<file path="src/rtl/stopwatch_ctrl_pkg.sv">
// Shared definitions for the stopwatch control sequencer.
//  mode_t     : encoding of the Mode output (RUN=0, PAUSE=1, ADJ=2); the display mux
//               and time counter decode the same values.
//  next_mode  : mode selection from the debounced Adjust level and the Paused flag.
package stopwatch_ctrl_pkg;

    typedef enum logic [1:0] {
        MODE_RUN   = 2'd0,
        MODE_PAUSE = 2'd1,
        MODE_ADJ   = 2'd2
    } mode_t;

    // Index of each raw switch inside the debounced bus.
    localparam int SW_PAUSE  = 0;
    localparam int SW_ADJUST = 1;
    localparam int SW_SELECT = 2;
    localparam int SW_COUNT  = 3;

    // Adjust wins over pause; leaving adjust falls back on whatever Paused is.
    function automatic mode_t next_mode(input logic adjust, input logic paused);
        if (adjust) begin
            return MODE_ADJ;
        end else if (paused) begin
            return MODE_PAUSE;
        end
        return MODE_RUN;
    endfunction

endpackage

</file>
<file path="src/rtl/stopwatch_ctrl_debounce_cell.sv">
// debounce_cell: two-flop synchroniser followed by a persistence counter.
//  FasterClock : clock
//  Reset       : asynchronous active-high reset, clears all state
//  din         : raw asynchronous switch level
//  dout        : debounced level; follows a clean change of din at edge 2+STABLE_CYCLES
module debounce_cell #(
    parameter int STABLE_CYCLES = 16,
    parameter int CNT_W         = 5
) (
    input  logic FasterClock,
    input  logic Reset,
    input  logic din,
    output logic dout
);

    logic             meta;
    logic             sync;
    logic [CNT_W-1:0] cnt;

    always_ff @(posedge FasterClock or posedge Reset) begin
        if (Reset) begin
            meta <= 1'b0;
            sync <= 1'b0;
            cnt  <= '0;
            dout <= 1'b0;
        end else begin
            meta <= din;
            sync <= meta;
            // The counter measures how long the synchronised level has
            // disagreed with dout; any agreement restarts the count, so a
            // short glitch never reaches the flip threshold.
            if (sync == dout) begin
                cnt <= '0;
            end else if (cnt == CNT_W'(STABLE_CYCLES - 1)) begin
                dout <= sync;
                cnt  <= '0;
            end else begin
                cnt <= cnt + CNT_W'(1);
            end
        end
    end

endmodule

</file>
<file path="src/rtl/stopwatch_ctrl.sv">
// stopwatch_ctrl: debounces the Pause/Adjust/Select switches and runs the
// RUN/PAUSE/ADJ mode machine that drives the time counter and display.
//  FasterClock : sole clock
//  Reset       : asynchronous active-high reset
//  PauseIn     : raw pause button, 1 = pressed
//  AdjustIn    : raw adjust switch, 1 = adjust mode
//  SelectIn    : raw select switch, 0 = seconds, 1 = minutes
//  TickNormal  : 1 Hz one-cycle enable
//  TickAdjust  : 2 Hz one-cycle enable
//  Mode        : 0 RUN, 1 PAUSE, 2 ADJ
//  Paused      : pause flag, toggled by each press
//  IncSec      : one-cycle "add one second" pulse
//  IncMin      : one-cycle "add one minute" pulse
//  AdjSel      : debounced Select level
//  BlinkPhase  : 1 = blank the field being adjusted
module stopwatch_ctrl
    import stopwatch_ctrl_pkg::*;
#(
    parameter int STABLE_CYCLES = 16,
    parameter int CNT_W         = 5
) (
    input  logic       FasterClock,
    input  logic       Reset,
    input  logic       PauseIn,
    input  logic       AdjustIn,
    input  logic       SelectIn,
    input  logic       TickNormal,
    input  logic       TickAdjust,
    output logic [1:0] Mode,
    output logic       Paused,
    output logic       IncSec,
    output logic       IncMin,
    output logic       AdjSel,
    output logic       BlinkPhase
);

    logic [SW_COUNT-1:0] raw;
    logic [SW_COUNT-1:0] db;

    assign raw[SW_PAUSE]  = PauseIn;
    assign raw[SW_ADJUST] = AdjustIn;
    assign raw[SW_SELECT] = SelectIn;

    generate
        for (genvar gi = 0; gi < SW_COUNT; gi++) begin : g_debounce
            debounce_cell #(
                .STABLE_CYCLES (STABLE_CYCLES),
                .CNT_W         (CNT_W)
            ) u_debounce (
                .FasterClock (FasterClock),
                .Reset       (Reset),
                .din         (raw[gi]),
                .dout        (db[gi])
            );
        end
    endgenerate

    logic  db_pause_q;
    logic  press;
    mode_t mode_reg;
    logic  paused_reg;
    logic  inc_sec_reg;
    logic  inc_min_reg;
    logic  adj_sel_reg;
    logic  blink_reg;

    // Rising edge of the debounced pause level; release is ignored.
    assign press = db[SW_PAUSE] & ~db_pause_q;

    // Mode and pulses are both computed from the pre-edge state, so a tick
    // landing on a mode-change edge is handled under the old mode.
    always_ff @(posedge FasterClock or posedge Reset) begin
        if (Reset) begin
            db_pause_q  <= 1'b0;
            mode_reg    <= MODE_RUN;
            paused_reg  <= 1'b0;
            inc_sec_reg <= 1'b0;
            inc_min_reg <= 1'b0;
            adj_sel_reg <= 1'b0;
            blink_reg   <= 1'b0;
        end else begin
            db_pause_q  <= db[SW_PAUSE];
            mode_reg    <= next_mode(db[SW_ADJUST], paused_reg);
            adj_sel_reg <= db[SW_SELECT];
            if (press) begin
                paused_reg <= ~paused_reg;
            end

            inc_sec_reg <= 1'b0;
            inc_min_reg <= 1'b0;
            blink_reg   <= 1'b0;
            case (mode_reg)
                MODE_RUN: begin
                    inc_sec_reg <= TickNormal;
                end
                MODE_ADJ: begin
                    if (TickAdjust) begin
                        inc_min_reg <= db[SW_SELECT];
                        inc_sec_reg <= ~db[SW_SELECT];
                    end
                    // Blink only survives while adjust stays asserted; the
                    // edge that leaves ADJ clears it.
                    if (db[SW_ADJUST]) begin
                        blink_reg <= blink_reg ^ TickAdjust;
                    end
                end
                default: begin
                end
            endcase
        end
    end

    assign Mode       = mode_reg;
    assign Paused     = paused_reg;
    assign IncSec     = inc_sec_reg;
    assign IncMin     = inc_min_reg;
    assign AdjSel     = adj_sel_reg;
    assign BlinkPhase = blink_reg;

endmodule
</file>
<file path="config.mk">
export PLATFORM = ihp-sg13g2
export DESIGN_NAME = stopwatch_ctrl
export DESIGN_NICKNAME = d
export VERILOG_FILES = /design/src/rtl/stopwatch_ctrl_pkg.sv /design/src/rtl/stopwatch_ctrl_debounce_cell.sv /design/src/rtl/stopwatch_ctrl.sv
export SDC_FILE = /design/constraint.sdc
export NUM_CORES = 1
export LEC_CHECK = 0
export ABC_AREA = 1
export BUFFER_PORTS_ARGS = -buffer_cell sg13g2_buf_4
export CORE_UTILIZATION = 45
export DETAILED_ROUTE_END_ITERATION = 8
export PLACE_DENSITY_LB_ADDON = 0.1
export RECOVER_POWER = 50
export SLEW_MARGIN = 20
export SYNTH_ARGS = -nofsm -noshare
export SYNTH_HDL_FRONTEND = slang
export SYNTH_SLANG_ARGS = --single-unit
</file>
<file path="constraint.sdc">
create_clock -name FasterClock -period 1.1 [get_ports FasterClock]
set_clock_uncertainty 0.2 [all_clocks]
set_input_delay 0.055 -clock FasterClock [delete_from_list [all_inputs] [get_ports FasterClock]]
set_output_delay 0.055 -clock FasterClock [all_outputs]
set_load 0.02 [all_outputs]
</file>
== Word level (Yosys, flattened, before mapping) ==
Cells that the tools add are included.
Operators by class
  add/sub/neg operators: 3
  equal/unequal tests: 7
  muxes and demuxes: 17
  bitwise logic cells: 8
  reduce and logical (&&, ||, !) cells: 4
Operators by type and width (number)
  $mux W5: 6
  $add A5 B1 Y5 const B: 3
  $eq A5 B4 Y1 const B: 3
  $mux W1: 7
  $mux W2: 3
  $not A1 Y1: 6
  $reduce_and A2 Y1: 3
  $eq A1 B1 Y1: 3
  $eq A2 B2 Y1 const B: 1
  $logic_not A2 Y1: 1
  $pmux W1 S2: 1
  $and A1 B1 Y1: 1
  $xor A1 B1 Y1: 1
Storage, ports and cells
  register bits: 32
  input port bits: 7
  output and inout bits: 7

== Longest topological paths before layout ==
Gate-level depths: netlist of the first run.
  depth after elaboration: 3
  depth in mapped cells: 5

== By module ==
From an unflattened synthesis of the first run, not the netlist that was laid out.
Unflattened totals
  cells, all modules: 123
  area, all modules: 2326.1 um2
By module, submodules not included
  debounce_cell: times used 3, cells each 33, area an instance 593.3 um2
  stopwatch_ctrl: times used 1, cells each 24, area an instance 546.1 um2

== Least setup slack after synthesis of the first run ==
OpenSTA, ideal clock, no wires.
  path kind: reg-to-reg
  start point: register g_debounce[1].u_debounce.cnt[0]
  end point: register g_debounce[1].u_debounce.cnt[3]
  data arrival time: 492 ps
  required time: 776 ps
  slack: 284 ps
  cell stages (with the launch flop): 4
  buffers on the path: 0
  cells stage by stage: dfrbpq_1 -> nand3_1 -> o21ai_1 -> a21oi_1
On the way
  word-level cells in the longest chain between the ends: 3
  elaborated cells between the ends (all ways): 4
  classes of those cells: add/sub: 1; eq/ne: 1; mux: 2
Ends and longest elaborated chain
  from (decl): line stopwatch_ctrl_debounce_cell.sv:18  | logic [CNT_W-1:0] cnt;
  from (signal assigned): line stopwatch_ctrl_debounce_cell.sv:38  | cnt <= cnt + CNT_W'(1);
  $add A5 B1 Y5 / $eq A5 B4 Y1 (equally long branches): line stopwatch_ctrl_debounce_cell.sv:38, stopwatch_ctrl_debounce_cell.sv:34
  $mux W5 *: line stopwatch_ctrl_debounce_cell.sv:34  | end else if (cnt == CNT_W'(STABLE_CYCLES - 1)) begin
  $mux W5 *: line stopwatch_ctrl_debounce_cell.sv:32  | if (sync == dout) begin
Mark *: on every way between the ends. The rest lies on a longest branch, timed or not.
A chain may end at the register's enable or synchronous reset.

==> out/summary.md, run 1 <==
After layout, the worst setup slack is 122 ps. The number of distinct library cells after synthesis was 14; the overall via count from detail_route was 804. The clock transition at the registers of the reported paths works out to 40 ps. Setup repair after global routing left no endpoint under its margin. The fraction of layout instances using a drive strength above 1 is 11.5%, and the number of slew-limit violations in the final report is 0.

Synthesis inferred 32 register bits. Counting the fill cells in the layout gives 251. The mean number of vias per cell was 5.43. The floorplan step defined a die boundary enclosing 11100 um^2.

The number of levels in the clock H-tree is 3. The tools report the post-DP HPWL as 2.05 mm. The area growth from synthesis to layout is 20.5%. The sequential cell area in the final layout was 1570 um^2; the share of the core filled with cells in the final layout was 56.4%. TritonCTS built the clock tree. The run gives 882 as the number of global-route vias before repair. Critical setup path kind: in2async.

The final instance area was 2690 um^2. The maximum resistive drop on vdd was 4870 uV; the top-level port count was 14. Measured against its own limit, the worst slew margin works out to 93.1%. The tightest hold path in the finished design has a slack of 47.5 ps. Tap insertion was completed with 0 tapcells. The largest total area in the synthesized netlist belongs to dfrbpq_1. After synthesis, flip-flops and latches occupy 70.3% of the total area.

Setup violations remaining at the end of the flow were counted as 0. The internal portion of the total power is 1.96 mW. For the hold violation total from the final report, the log shows 0. The flow ran to the end, and the final reports show no timing, DRC or antenna violations. The number of cell rows is 18. Clock tree synthesis inserted a total of 9 buffers. The number of nets in the synthesized netlist is 119. The post-route minimum period came out at 978 ps. In this run the biggest area consumer among cell types represents 70.3% of the synthesized area. Once placement completed, the tool counted placed cells totaling 130.

Based on the critical path, the design can be clocked at up to 1020 MHz. The first global-routing pass estimated 4.87 mm of wire. 0 antenna diodes ended up in the layout. The worst setup path is captured at an asynchronous set/reset pin. The final layout contains 157 nets. The logs give 4770 um^2 for the area of the core and 46.8% for the initial core utilization.

The synthesized area was 2230 um^2; the y dimension of the die was 105 um. The footprint of the multi-input gates is 564 um^2, and the number of max-fanout violations in the final report is 0. After detailed routing, the average wire length per cell comes to 19.2 um. The final layout contains routed wiring with a total length of 2.84 mm.

Along the worst path, the maximum fanout reaches 8. The kind of launch point of the worst setup path is an input port. Counting along the longest clock path gives a buffer depth of 2.

The run gives 4.26% as the total track usage. The later pin in the worst-skew pair is clocked with a latency of 210 ps. After technology mapping, the gate count stands at 112.

For the static power due to leakage, the log shows 145 nW. The power density relative to cell area came out at 842 nW/um^2. The run gives 24.1% as the clock network power share.

The initial antenna violation count was 0. The run gives 0.471 as the final weighted congestion in routability-driven placement. In this run the remaining antenna-violating nets after routing total 0.

Per report_power, the combinational group accounts for 4.1% of the total. The run gives 1 as the number of synthesis warnings. After detailed placement, the total cell area comes to 2460 um^2.

In this run, flip-flops and latches consume 71.8% of the power. Cell count of the worst hold path: 0. The number of standard cells in the final layout excluding fillers came out at 148. Entering global routing, the biggest net connects 9 pins. The first detailed-routing pass ran for 4 iterations.

The number of maximum-capacitance constraint violations came out at 0. In the routed design, unresolved DRC markers number 0. CTS saw 32 sinks.

By area the synthesized netlist is led by dfrbpq_1 70%, nor2_1 6.2%, inv_1 4.4%, nand3_1 3.3%, nor2b_1 3.3%. Total negative setup slack: 0 ps. Data on the critical path is required at its endpoint by 960 ps. The overall die width was 105 um. After layout, the worst path uses 88.9% of the clock period. The min-delay analysis places its worst path in the category reg2reg.

OpenSTA, run right after detailed placement, puts the worst setup slack at 204 ps. Net switching is 13.5% of the power. After the first detailed-routing iteration, the DRC count stood at 27. The root buffer cell chosen for the clock tree is buf_4.

Data arrives at the worst endpoint at 840 ps. The average instance area after synthesis is 19.9 um^2. Overall power consumption: 2.26 mW.

The transition time at the pin with the least slew margin came out at 173 ps. During placement, the flow inserted port buffers numbering 13. The number of cells on the worst reg-to-reg path is 3, and the total grt overflow is 0.

The analysis attributes to net switching a power of 307 uW.
==> critical path, stage by stage <==
cell           delay, ps
dlygate4sd3_1        370
buf_4                 80
inv_1                140
buf_2                200
==> cell usage in the layout, fill, tap and decap left out, drive strengths merged <==
cell type     n
nand2         5
o21ai         4
dlygate4sd2   4
a21oi         3
inv          18
nor4          1
xor2          3
xnor2         1
buf          23
dlygate4sd3   9
nor2b         8
nand3         8
nor3          9
nor2         19
nand2b        1
dfrbpq       32
==> routing by layer <==
metal	part of all wire [%]	global-route usage, %	up-vias	wire [um]
Metal4	0.18	0	0	5
Metal2	51	9.74	352	1440
Metal5	0	0	-	0
Metal3	49	7.55	2	1400
Metal1	-	-	450	-
==> cell type report <==
class                      instances  area share, %
sequential                        32           58.3
multi-input combinational         62           21.0
inverter                          18           3.65
clock buffer                       9           4.86
timing repair buffer              27           12.2
==> power groups by stage <==
stage               clock [mW]  sequential, mW  combinational, mW
finish                   0.547            1.63             0.0920
global route             0.609            1.63              0.103
CTS                      0.562            1.63             0.0995
detailed placement           0            1.64             0.0796
global placement             0            1.64             0.0775
floorplan                    0            1.64             0.0410
==> path summary, 6_finish.rpt <==
kind / start / to / slack (ps)
min in group asynchronous: Reset / g_debounce[1].u_debounce.dout$_DFFE_PP0P_ / 370
min reg2reg: g_debounce[0].u_debounce.dout$_DFFE_PP0P_ / db_pause_q$_DFF_PP0_ / 50
max reg2reg: g_debounce[0].u_debounce.cnt[0]$_DFF_PP0_ / g_debounce[0].u_debounce.cnt[3]$_DFF_PP0_ / 180
min: g_debounce[0].u_debounce.dout$_DFFE_PP0P_ / db_pause_q$_DFF_PP0_ / 50
max in group FasterClock: TickAdjust / BlinkPhase$_DFF_PP0_ / 120
max: Reset / g_debounce[2].u_debounce.cnt[2]$_DFF_PP0_ / 120
==> sequential cells by signal, indices dropped and copies added, names as in the netlist <==
| name | count |
|---|---|
| Mode | 2 |
| g_debounce.u_debounce.cnt | 15 |
| g_debounce.u_debounce.dout | 3 |
| g_debounce.u_debounce.meta | 3 |
| g_debounce.u_debounce.sync | 3 |
| Paused | 1 |
| db_pause_q | 1 |
| IncSec | 1 |
| IncMin | 1 |
| AdjSel | 1 |
| BlinkPhase | 1 |
==> cells in the mapped netlist (all sizes together) <==
cell type   n
a21oi       3
xor2        3
nand2       5
o21ai       4
xnor2       1
nand2b      1
nor3        9
nor2b       8
nor4        1
inv        18
nand3       8
dfrbpq     32
nor2       19
==> kinds of logic (layout without fill, tap and decap cells) <==
logic type	after synthesis	count (layout)	synth area share (%)
and+or+nand+nor	51	51	19.9
buffers and inverters	18	54	4.39
xor gates and xnor gates	4	4	2.60
AOI/OAI and AO/OA	7	7	2.85
DFF	32	32	70.3
==> what timing repair did <==
| action | CTS | global route |
|---|---|---|
| setup endpoints to repair | 0 | 0 |
| hold buffers | 9 | 0 |
| setup buffers | 0 | 0 |
| hold endpoints to repair | 12 | 0 |
| gates resized for setup | 0 | 0 |
No activity file was read; power rests on OpenSTA's default activity.
==> inputs of run 2 (changes only) <==
--- a/config.mk
+++ b/config.mk
@@ -7,11 +7,11 @@
 export LEC_CHECK = 0
 export ABC_AREA = 1
 export BUFFER_PORTS_ARGS = -buffer_cell sg13g2_buf_4
-export CORE_UTILIZATION = 45
+export CORE_UTILIZATION = 46
 export DETAILED_ROUTE_END_ITERATION = 8
 export PLACE_DENSITY_LB_ADDON = 0.1
 export RECOVER_POWER = 50
-export SLEW_MARGIN = 20
+export SLEW_MARGIN = 5
 export SYNTH_ARGS = -nofsm -noshare
 export SYNTH_HDL_FRONTEND = slang
 export SYNTH_SLANG_ARGS = --single-unit
==> run 2 against run 1 <==
Global-route usage hardly changed. Utilization is 0.53 points lower. Wire length is 0.53% lower. Clock power is 27% lower. Critical path depth stayed put. Sequential power hardly changed. Register-to-register slack worse by 20 ps. Critical endpoint is now g_debounce[1].u_debounce.cnt[0]$_DFF_PP0_.
==> out/summary.md, run 2 (synthesis gave the netlist of run 1 again) <==
The flow ran to the end, and the final reports show no timing, DRC or antenna violations. The cell internal power dissipation is 1.81 mW (-7.5%). Number of cell rows: 18 (unchanged). The post-DP HPWL was 1.99 mm (-3.1%).

The top cell types in the final layout, fill and taps aside, are 32 x dfrbpq_1, 19 x nor2_1, 18 x inv_1. The top-level port count is 14 (unchanged). The run gives 0 (unchanged) as the initial antenna violation count. The run gives 9 (unchanged) as the maximum number of pins on one net before global-route repair. The maximum fanout count along the critical path works out to 8 (unchanged). The number of standard cells in the final layout excluding fillers was 147 (-0.68%); the sequential cell fraction of total power was 76.7% (+4.9 points). Y dimension of the die: 105 um (-0.73%).

The post-detailed-route wirelength per cell was 19.2 um (+0.15%); the wire length after detailed routing was 2.82 mm (-0.53%). The post-route minimum period came out at 982 ps (+3.48 ps). The run gives 129 (-0.77%) as the cell count after placement. The worst setup path is of the in2async kind.

For the number of slew-limit violations in the final report, the log shows 0 (unchanged). The power density relative to cell area is 804 nW/um^2 (-4.6%), and the count of fill cells added during filler insertion is 241 (-4.0%). Post-route fraction of the period consumed by the critical path: 89.3% (+0.32 points). The run gives 0 (unchanged) as the number of diodes added for antenna fixing. The tools report the number of antenna-violating nets in the routed design as 0 (unchanged). The mean number of vias per cell is 5.57 (+2.6%). The switching power as a share of total power works out to 14.2% (+0.66 points). The number of levels in the clock H-tree was 3 (unchanged). The number of buffer cells added on primary ports was 13 (unchanged); the total grt overflow was 0 (unchanged). The static power due to leakage came out at 145 nW (+0.17%). The kind of launch point of the worst setup path was an input port. The tools report the worst hold slack across all endpoints as 52.2 ps (+4.74 ps).

The tools report the setup violation total in the final timing report as 0 (unchanged). The clock transition at the registers of the reported paths works out to 50 ps (about the same). The run gives 840 ps (about the same) as the arrival time of the worst setup path. The overall via count from detail_route was 819 (+1.9%). The critical path data required time is 960 ps (about the same).

Relative to the synthesized area, the layout overhead comes to 17.7%. For the clock network power share, the log shows 19.0% (-5.1 points). The area of the core was 4700 um^2 (-1.4%). The worst hold-check path type is reg2reg. The initial core utilization is 47.4% (+0.65 points), and the wire length of the first global-routing pass is 4.70 mm (-3.5%). The run gives 1020 MHz (-0.35%) as the timing-limited maximum frequency. The category of the worst setup path capture point was an asynchronous set/reset pin.

Fraction of layout instances using a drive strength above 1: 9.52% (-2.0 points). For the final weighted congestion in routability-driven placement, the log shows 0.454 (-3.6%). The clock sink count is 32 (unchanged). The post-CTS resize count was 0 (unchanged).

Setup repair after global routing left no endpoint under its margin. The tools report the post-detailed-placement cell area as 2450 um^2 (-0.52%). The tools report the violation count after the first detailed-routing iteration as 28 (+3.7%).

The logs give 300 uW (-2.2%) for the net switching power and 0 (unchanged) for the number of max-fanout violations in the final report. TritonCTS built the clock tree. The logs give 156 (-0.64%) for the number of nets at the end of the flow and 0 (unchanged) for the number of buffers added for setup after CTS. Total negative setup slack: 0 ps (unchanged).

Logic gate share of total power: 4.3% (+0.2 points). The number of flip-flops under the largest register name is 15 (unchanged). The run gives 4.23% (-0.040 points) as the total track usage.

The overall die width works out to 105 um (-0.73%). The number of maximum-capacitance constraint violations is 0 (unchanged). For the full die area, the log shows 10900 um^2 (-1.5%). The most common cell after layout, fill and taps aside was dfrbpq_1. The DRC violation count after routing was 0 (unchanged). The largest register by flop count was g_debounce.u_debounce.cnt. The number of buffers created by CTS is 9 (unchanged), and the final instance area is 2630 um^2 (-2.3%). The run gives 4280 uV (-12%) as the maximum resistive drop on vdd. For the maximum count of clock buffers along a single path, the log shows 2 (unchanged). The transition time at the pin with the least slew margin is 215 ps (+41.8 ps), and the number of global-route vias before repair is 837 (-5.1%). The number of optimization iterations in the first detailed-route pass is 4 (unchanged). Insertion delay to the later sink of the worst-skew pair: 240 ps (+30 ps). The tools report the root cell of the clock tree as buf_2. The hold violation total from the final report is 0 (unchanged).

The logs give 0 (unchanged) for the number of tap cells added at floorplan and 91.4% (-1.7 points) for the relative slew slack.
==> run 2: cell count changes in the layout (fill, tap and decap cells not counted) <==
cell and delta:
buf_1 +2, buf_2 +6, buf_4 -9
==> run 2: worst max-delay path, cell delays in order <==
cell and delay, ps:
dlygate4sd3_1 360, buf_4 80, inv_1 110, buf_1 240
==> run 2: power by group through the flow <==
stage                     logic, mW  registers (mW)  clock network, mW
after floorplan              0.0410            1.64                  0
after global placement       0.0759            1.64                  0
after detailed placement     0.0761            1.64                  0
after CTS                    0.0966            1.62              0.418
after global routing         0.0995            1.62              0.461
final                        0.0901            1.62              0.402
==> run 2: cell type report <==
type                       count  area (um^2)  share of cell area, %
multi-input combinational     62          564                   21.5
sequential                    32         1570                   59.7
clock buffer                   9         81.6                   3.11
timing repair buffer          26          314                   12.0
inverter                      18         98.0                   3.73
==> run 2: repair_timing <==
item / in CTS / in global routing
endpoints found under the hold margin: 11 / 0
hold buffers: 9 / 0
endpoints found under the setup margin: 0 / 0
==> run 2: path summary, 6_finish.rpt <==
| path | startpoint | end | slack, ps | depth (start not counted) |
|---|---|---|---|---|
| worst min-delay path | g_debounce[0].u_debounce.dout$_DFFE_PP0P_ | db_pause_q$_DFF_PP0_ | 50 | 0 |
| worst max register to register | g_debounce[2].u_debounce.cnt[0]$_DFF_PP0_ | g_debounce[2].u_debounce.cnt[3]$_DFF_PP0_ | 160 | 3 |
| worst min register to register | g_debounce[0].u_debounce.dout$_DFFE_PP0P_ | db_pause_q$_DFF_PP0_ | 50 | 0 |
| min in group asynchronous | Reset | g_debounce[2].u_debounce.cnt[4]$_DFF_PP0_ | 290 | 3 |
| worst max-delay path | Reset | g_debounce[1].u_debounce.cnt[0]$_DFF_PP0_ | 120 | 4 |
| max in group FasterClock | g_debounce[2].u_debounce.cnt[0]$_DFF_PP0_ | g_debounce[2].u_debounce.cnt[3]$_DFF_PP0_ | 160 | 3 |
==> run 2: per-layer routing <==
layer	routed length, um	track usage, %	up-vias
Metal5	0	0	-
Metal4	29	0	0
Metal3	1320	6.81	9
Metal2	1470	10.6	363
Metal1	-	-	447
==> run 2: per-stage QoR <==
stage,setup WS (ps),power (mW),utilization (%)
after global placement,227,1.72,52.0
after CTS,122,2.13,56.9
after detailed placement,183,1.72,52.0
after global routing,88.5,2.18,55.8
final,118,2.11,55.8
after floorplan,83.1,1.68,-
==> inputs of run 3 (changes only) <==
--- a/config.mk
+++ b/config.mk
@@ -11,6 +11,7 @@
 export DETAILED_ROUTE_END_ITERATION = 8
 export PLACE_DENSITY_LB_ADDON = 0.1
 export RECOVER_POWER = 50
+export SKIP_CTS_REPAIR_TIMING = 1
 export SLEW_MARGIN = 5
 export SYNTH_ARGS = -nofsm -noshare
 export SYNTH_HDL_FRONTEND = slang
==> constraint.sdc (replaced) <==
create_clock -name FasterClock -period 1.06 [get_ports FasterClock]
set_clock_uncertainty 0.2 [all_clocks]
set_input_delay 0.053 -clock FasterClock [delete_from_list [all_inputs] [get_ports FasterClock]]
set_output_delay 0.053 -clock FasterClock [all_outputs]
set_load 0.02 [all_outputs]
==> run 3 against run 2 <==
The run now ends with negative hold slack unresolved. Non-clock buffer count decreased by 2. Global-route usage decreased by 0.15 points. Clock power increased by 4%. Wire length decreased by 0.78%. Worst setup slack got worse by 38 ps. Combinational power decreased by 0.7%.
==> out/summary.md, run 3 (synthesis gave the netlist of run 1 again) <==
The run finished, with violations left. The checks that failed: negative hold slack. The logs give 0 (unchanged) for the setup violation total in the final timing report and 9 (unchanged) for the number of buffers created by CTS.

Kind of launch point of the worst setup path: an input port. The tools report the initial antenna violation count as 0 (unchanged). For the wire length of the first global-routing pass, the log shows 4.49 mm (-4.4%). The maximum resistive drop on vdd was 4440 uV (+3.7%).

Total grt overflow: 0 (unchanged). The most common cell after layout, fill and taps aside was dfrbpq_1. Derived from the worst setup path, the maximum achievable clock frequency is 1020 MHz. For the count of fill cells added during filler insertion, the log shows 242 (+0.41%). The logs give 2590 um^2 (-1.2%) for the final instance area and 47.4% (unchanged) for the initial core utilization.

The cell family contributing the most delay on the critical path is buffers and inverters. The slowest stage of the critical path belongs to the cell dlygate4sd3_1. Number of slew-limit violations in the final report: 0 (unchanged). The tools report the routed length on Metal4 as 29 um (unchanged). The worst setup path is of the in2async kind. The run gives 811 (-0.98%) as the overall via count from detail_route. Top-level port count: 14 (unchanged). The y dimension of the die is 105 um (unchanged). The arrival time of the worst setup path is 830 ps (about the same).

The worst hold-check path type was reg2reg. The number of buffer cells added on primary ports is 13 (unchanged), and the number of optimization iterations in the first detailed-route pass is 4 (unchanged). DRC violation count after routing: 0 (unchanged). The number of cell rows came out at 18 (unchanged). The count of buffer and inverter cells on the critical path came out at 4 (unchanged). For the total negative setup slack, the log shows 0 ps (unchanged). The post-DP HPWL came out at 1.99 mm (about the same). The tools report the violation count after the first detailed-routing iteration as 40 (+43%). The logs give 91.4% (about the same) for the relative slew slack and 2 (unchanged) for the maximum count of clock buffers along a single path. The tools report the root cell of the clock tree as buf_2. The wire length after detailed routing is 2.80 mm (-0.78%), and the number of flip-flops under the largest register name is 15 (unchanged). The maximum fanout count along the critical path came out at 8 (unchanged). TritonCTS built the clock tree. The number of standard cells in the final layout excluding fillers was 145 (-1.4%). In the layout the commonest cells are 32 x dfrbpq_1, 19 x nor2_1, 18 x inv_1. The number of antenna-violating nets in the routed design is 0 (unchanged). STA classifies the critical path endpoint as an asynchronous set/reset pin. The routed design could run at a clock period as short as 980 ps. The number of global-route vias before repair was 788 (-5.9%); the number of nets at the end of the flow was 154 (-1.3%). The final weighted congestion in routability-driven placement is 0.454 (unchanged), and the fraction of layout instances using a drive strength above 1 is 10.3% (+0.82 points). The run gives 10900 um^2 (unchanged) as the full die area.

For the insertion delay to the later sink of the worst-skew pair, the log shows 240 ps (about the same). For the maximum number of pins on one net before global-route repair, the log shows 9 (unchanged). The hold violation total from the final report came out at 2 (+2). The transition time at the pin with the least slew margin works out to 216 ps (+0.751 ps). The post-route fraction of the period consumed by the critical path is 92.4%, and the worst hold slack across all endpoints is -8.56 ps (-60.8 ps). The post-detailed-placement cell area was 2450 um^2 (unchanged); the static power due to leakage was 147 nW (+1.2%).

The logs give 0 (unchanged) for the number of tap cells added at floorplan and 0 (unchanged) for the number of diodes added for antenna fixing. Largest register by flop count: g_debounce.u_debounce.cnt. The clock transition at the registers of the reported paths works out to 50 ps (about the same). The power density relative to cell area was 843 nW/um^2 (+4.9%). The overall die width came out at 105 um (unchanged). The logs give 1.32 mm (-0.23%) for the total Metal3 wirelength after detailed routing and 3 (unchanged) for the number of levels in the clock H-tree.

The tools report the cell count after placement as 129 (unchanged). The delay contributed by the slowest stage of the critical path was 360 ps (about the same); the length of routed wiring on Metal2 was 1.45 mm (-1.3%). The tools report the total track usage as 4.08% (-0.15 points).

For the number of max-fanout violations in the final report, the log shows 0 (unchanged). Walking the worst path, the cells encountered are dlygate4sd3_1, buf_4, inv_1, buf_1. The post-detailed-route wirelength per cell was 19.3 um (+0.59%); the area of the core was 4700 um^2 (unchanged).

Setup repair after global routing left no endpoint under its margin. From synthesis to final layout, the design area changed by 16.3%. Clock sink count: 32 (unchanged).

The mean number of vias per cell was 5.59 (+0.39%). The run gives 910 ps (-50 ps) as the critical path data required time. The number of maximum-capacitance constraint violations came out at 0 (unchanged).
run 3: cell types whose count changed in the layout (fill, tap and decap cells not counted):
| cell | delta |
|---|---|
| buf_4 | +1 |
| dlygate4sd3_1 | -2 |
| dlygate4sd2_1 | -1 |
run 3: routing by layer:
layer	global-route usage, %	part of all wire, %	vias up
Metal2	10.2	52	359
Metal1	-	-	443
Metal3	6.57	47	9
Metal5	0	0	-
Metal4	0	1.0	0
run 3: report_power, final:
part	internal [mW]	switching (mW)
clock network	0.166	0.251
logic	0.0463	0.0433
registers	1.66	0.0163
run 3: path summary, 6_finish.rpt:
kind / from / to / slack, ps / cells after the start
hold / removal: g_debounce[2].u_debounce.meta$_DFF_PP0_ / g_debounce[2].u_debounce.sync$_DFF_PP0_ / -9 / 0
hold reg to reg: g_debounce[2].u_debounce.meta$_DFF_PP0_ / g_debounce[2].u_debounce.sync$_DFF_PP0_ / -9 / 0
setup reg to reg: g_debounce[2].u_debounce.cnt[0]$_DFF_PP0_ / g_debounce[2].u_debounce.cnt[3]$_DFF_PP0_ / 120 / 3
max in group FasterClock: g_debounce[2].u_debounce.cnt[0]$_DFF_PP0_ / g_debounce[2].u_debounce.cnt[3]$_DFF_PP0_ / 120 / 3
min in group asynchronous: Reset / g_debounce[2].u_debounce.cnt[4]$_DFF_PP0_ / 290 / 3
setup / recovery: Reset / g_debounce[1].u_debounce.meta$_DFF_PP0_ / 80 / 4
run 3: stage by stage:
stage,power [mW],utilization [%],worst slack [ps],hold WS [ps]
2_1_floorplan,1.75,-,45.1,-115
3_3_place_gp,1.78,52.0,187,-54.5
3_5_place_dp,1.78,52.0,143,-54.9
4_1_cts,2.19,53.8,139,-312
5_1_grt,2.26,55.1,51.0,0.277
6_report,2.19,55.1,80.3,-8.56
run 3: area by class of cell:
| type | count | area [um^2] | area share [%] |
|---|---|---|---|
| flip-flops and latches | 32 | 1570 | 60.5 |
| multi-input cells | 62 | 564 | 21.8 |
| repair buffers | 24 | 281 | 10.8 |
| inverters | 18 | 98.0 | 3.78 |
| clock buffers | 9 | 81.6 | 3.15 |
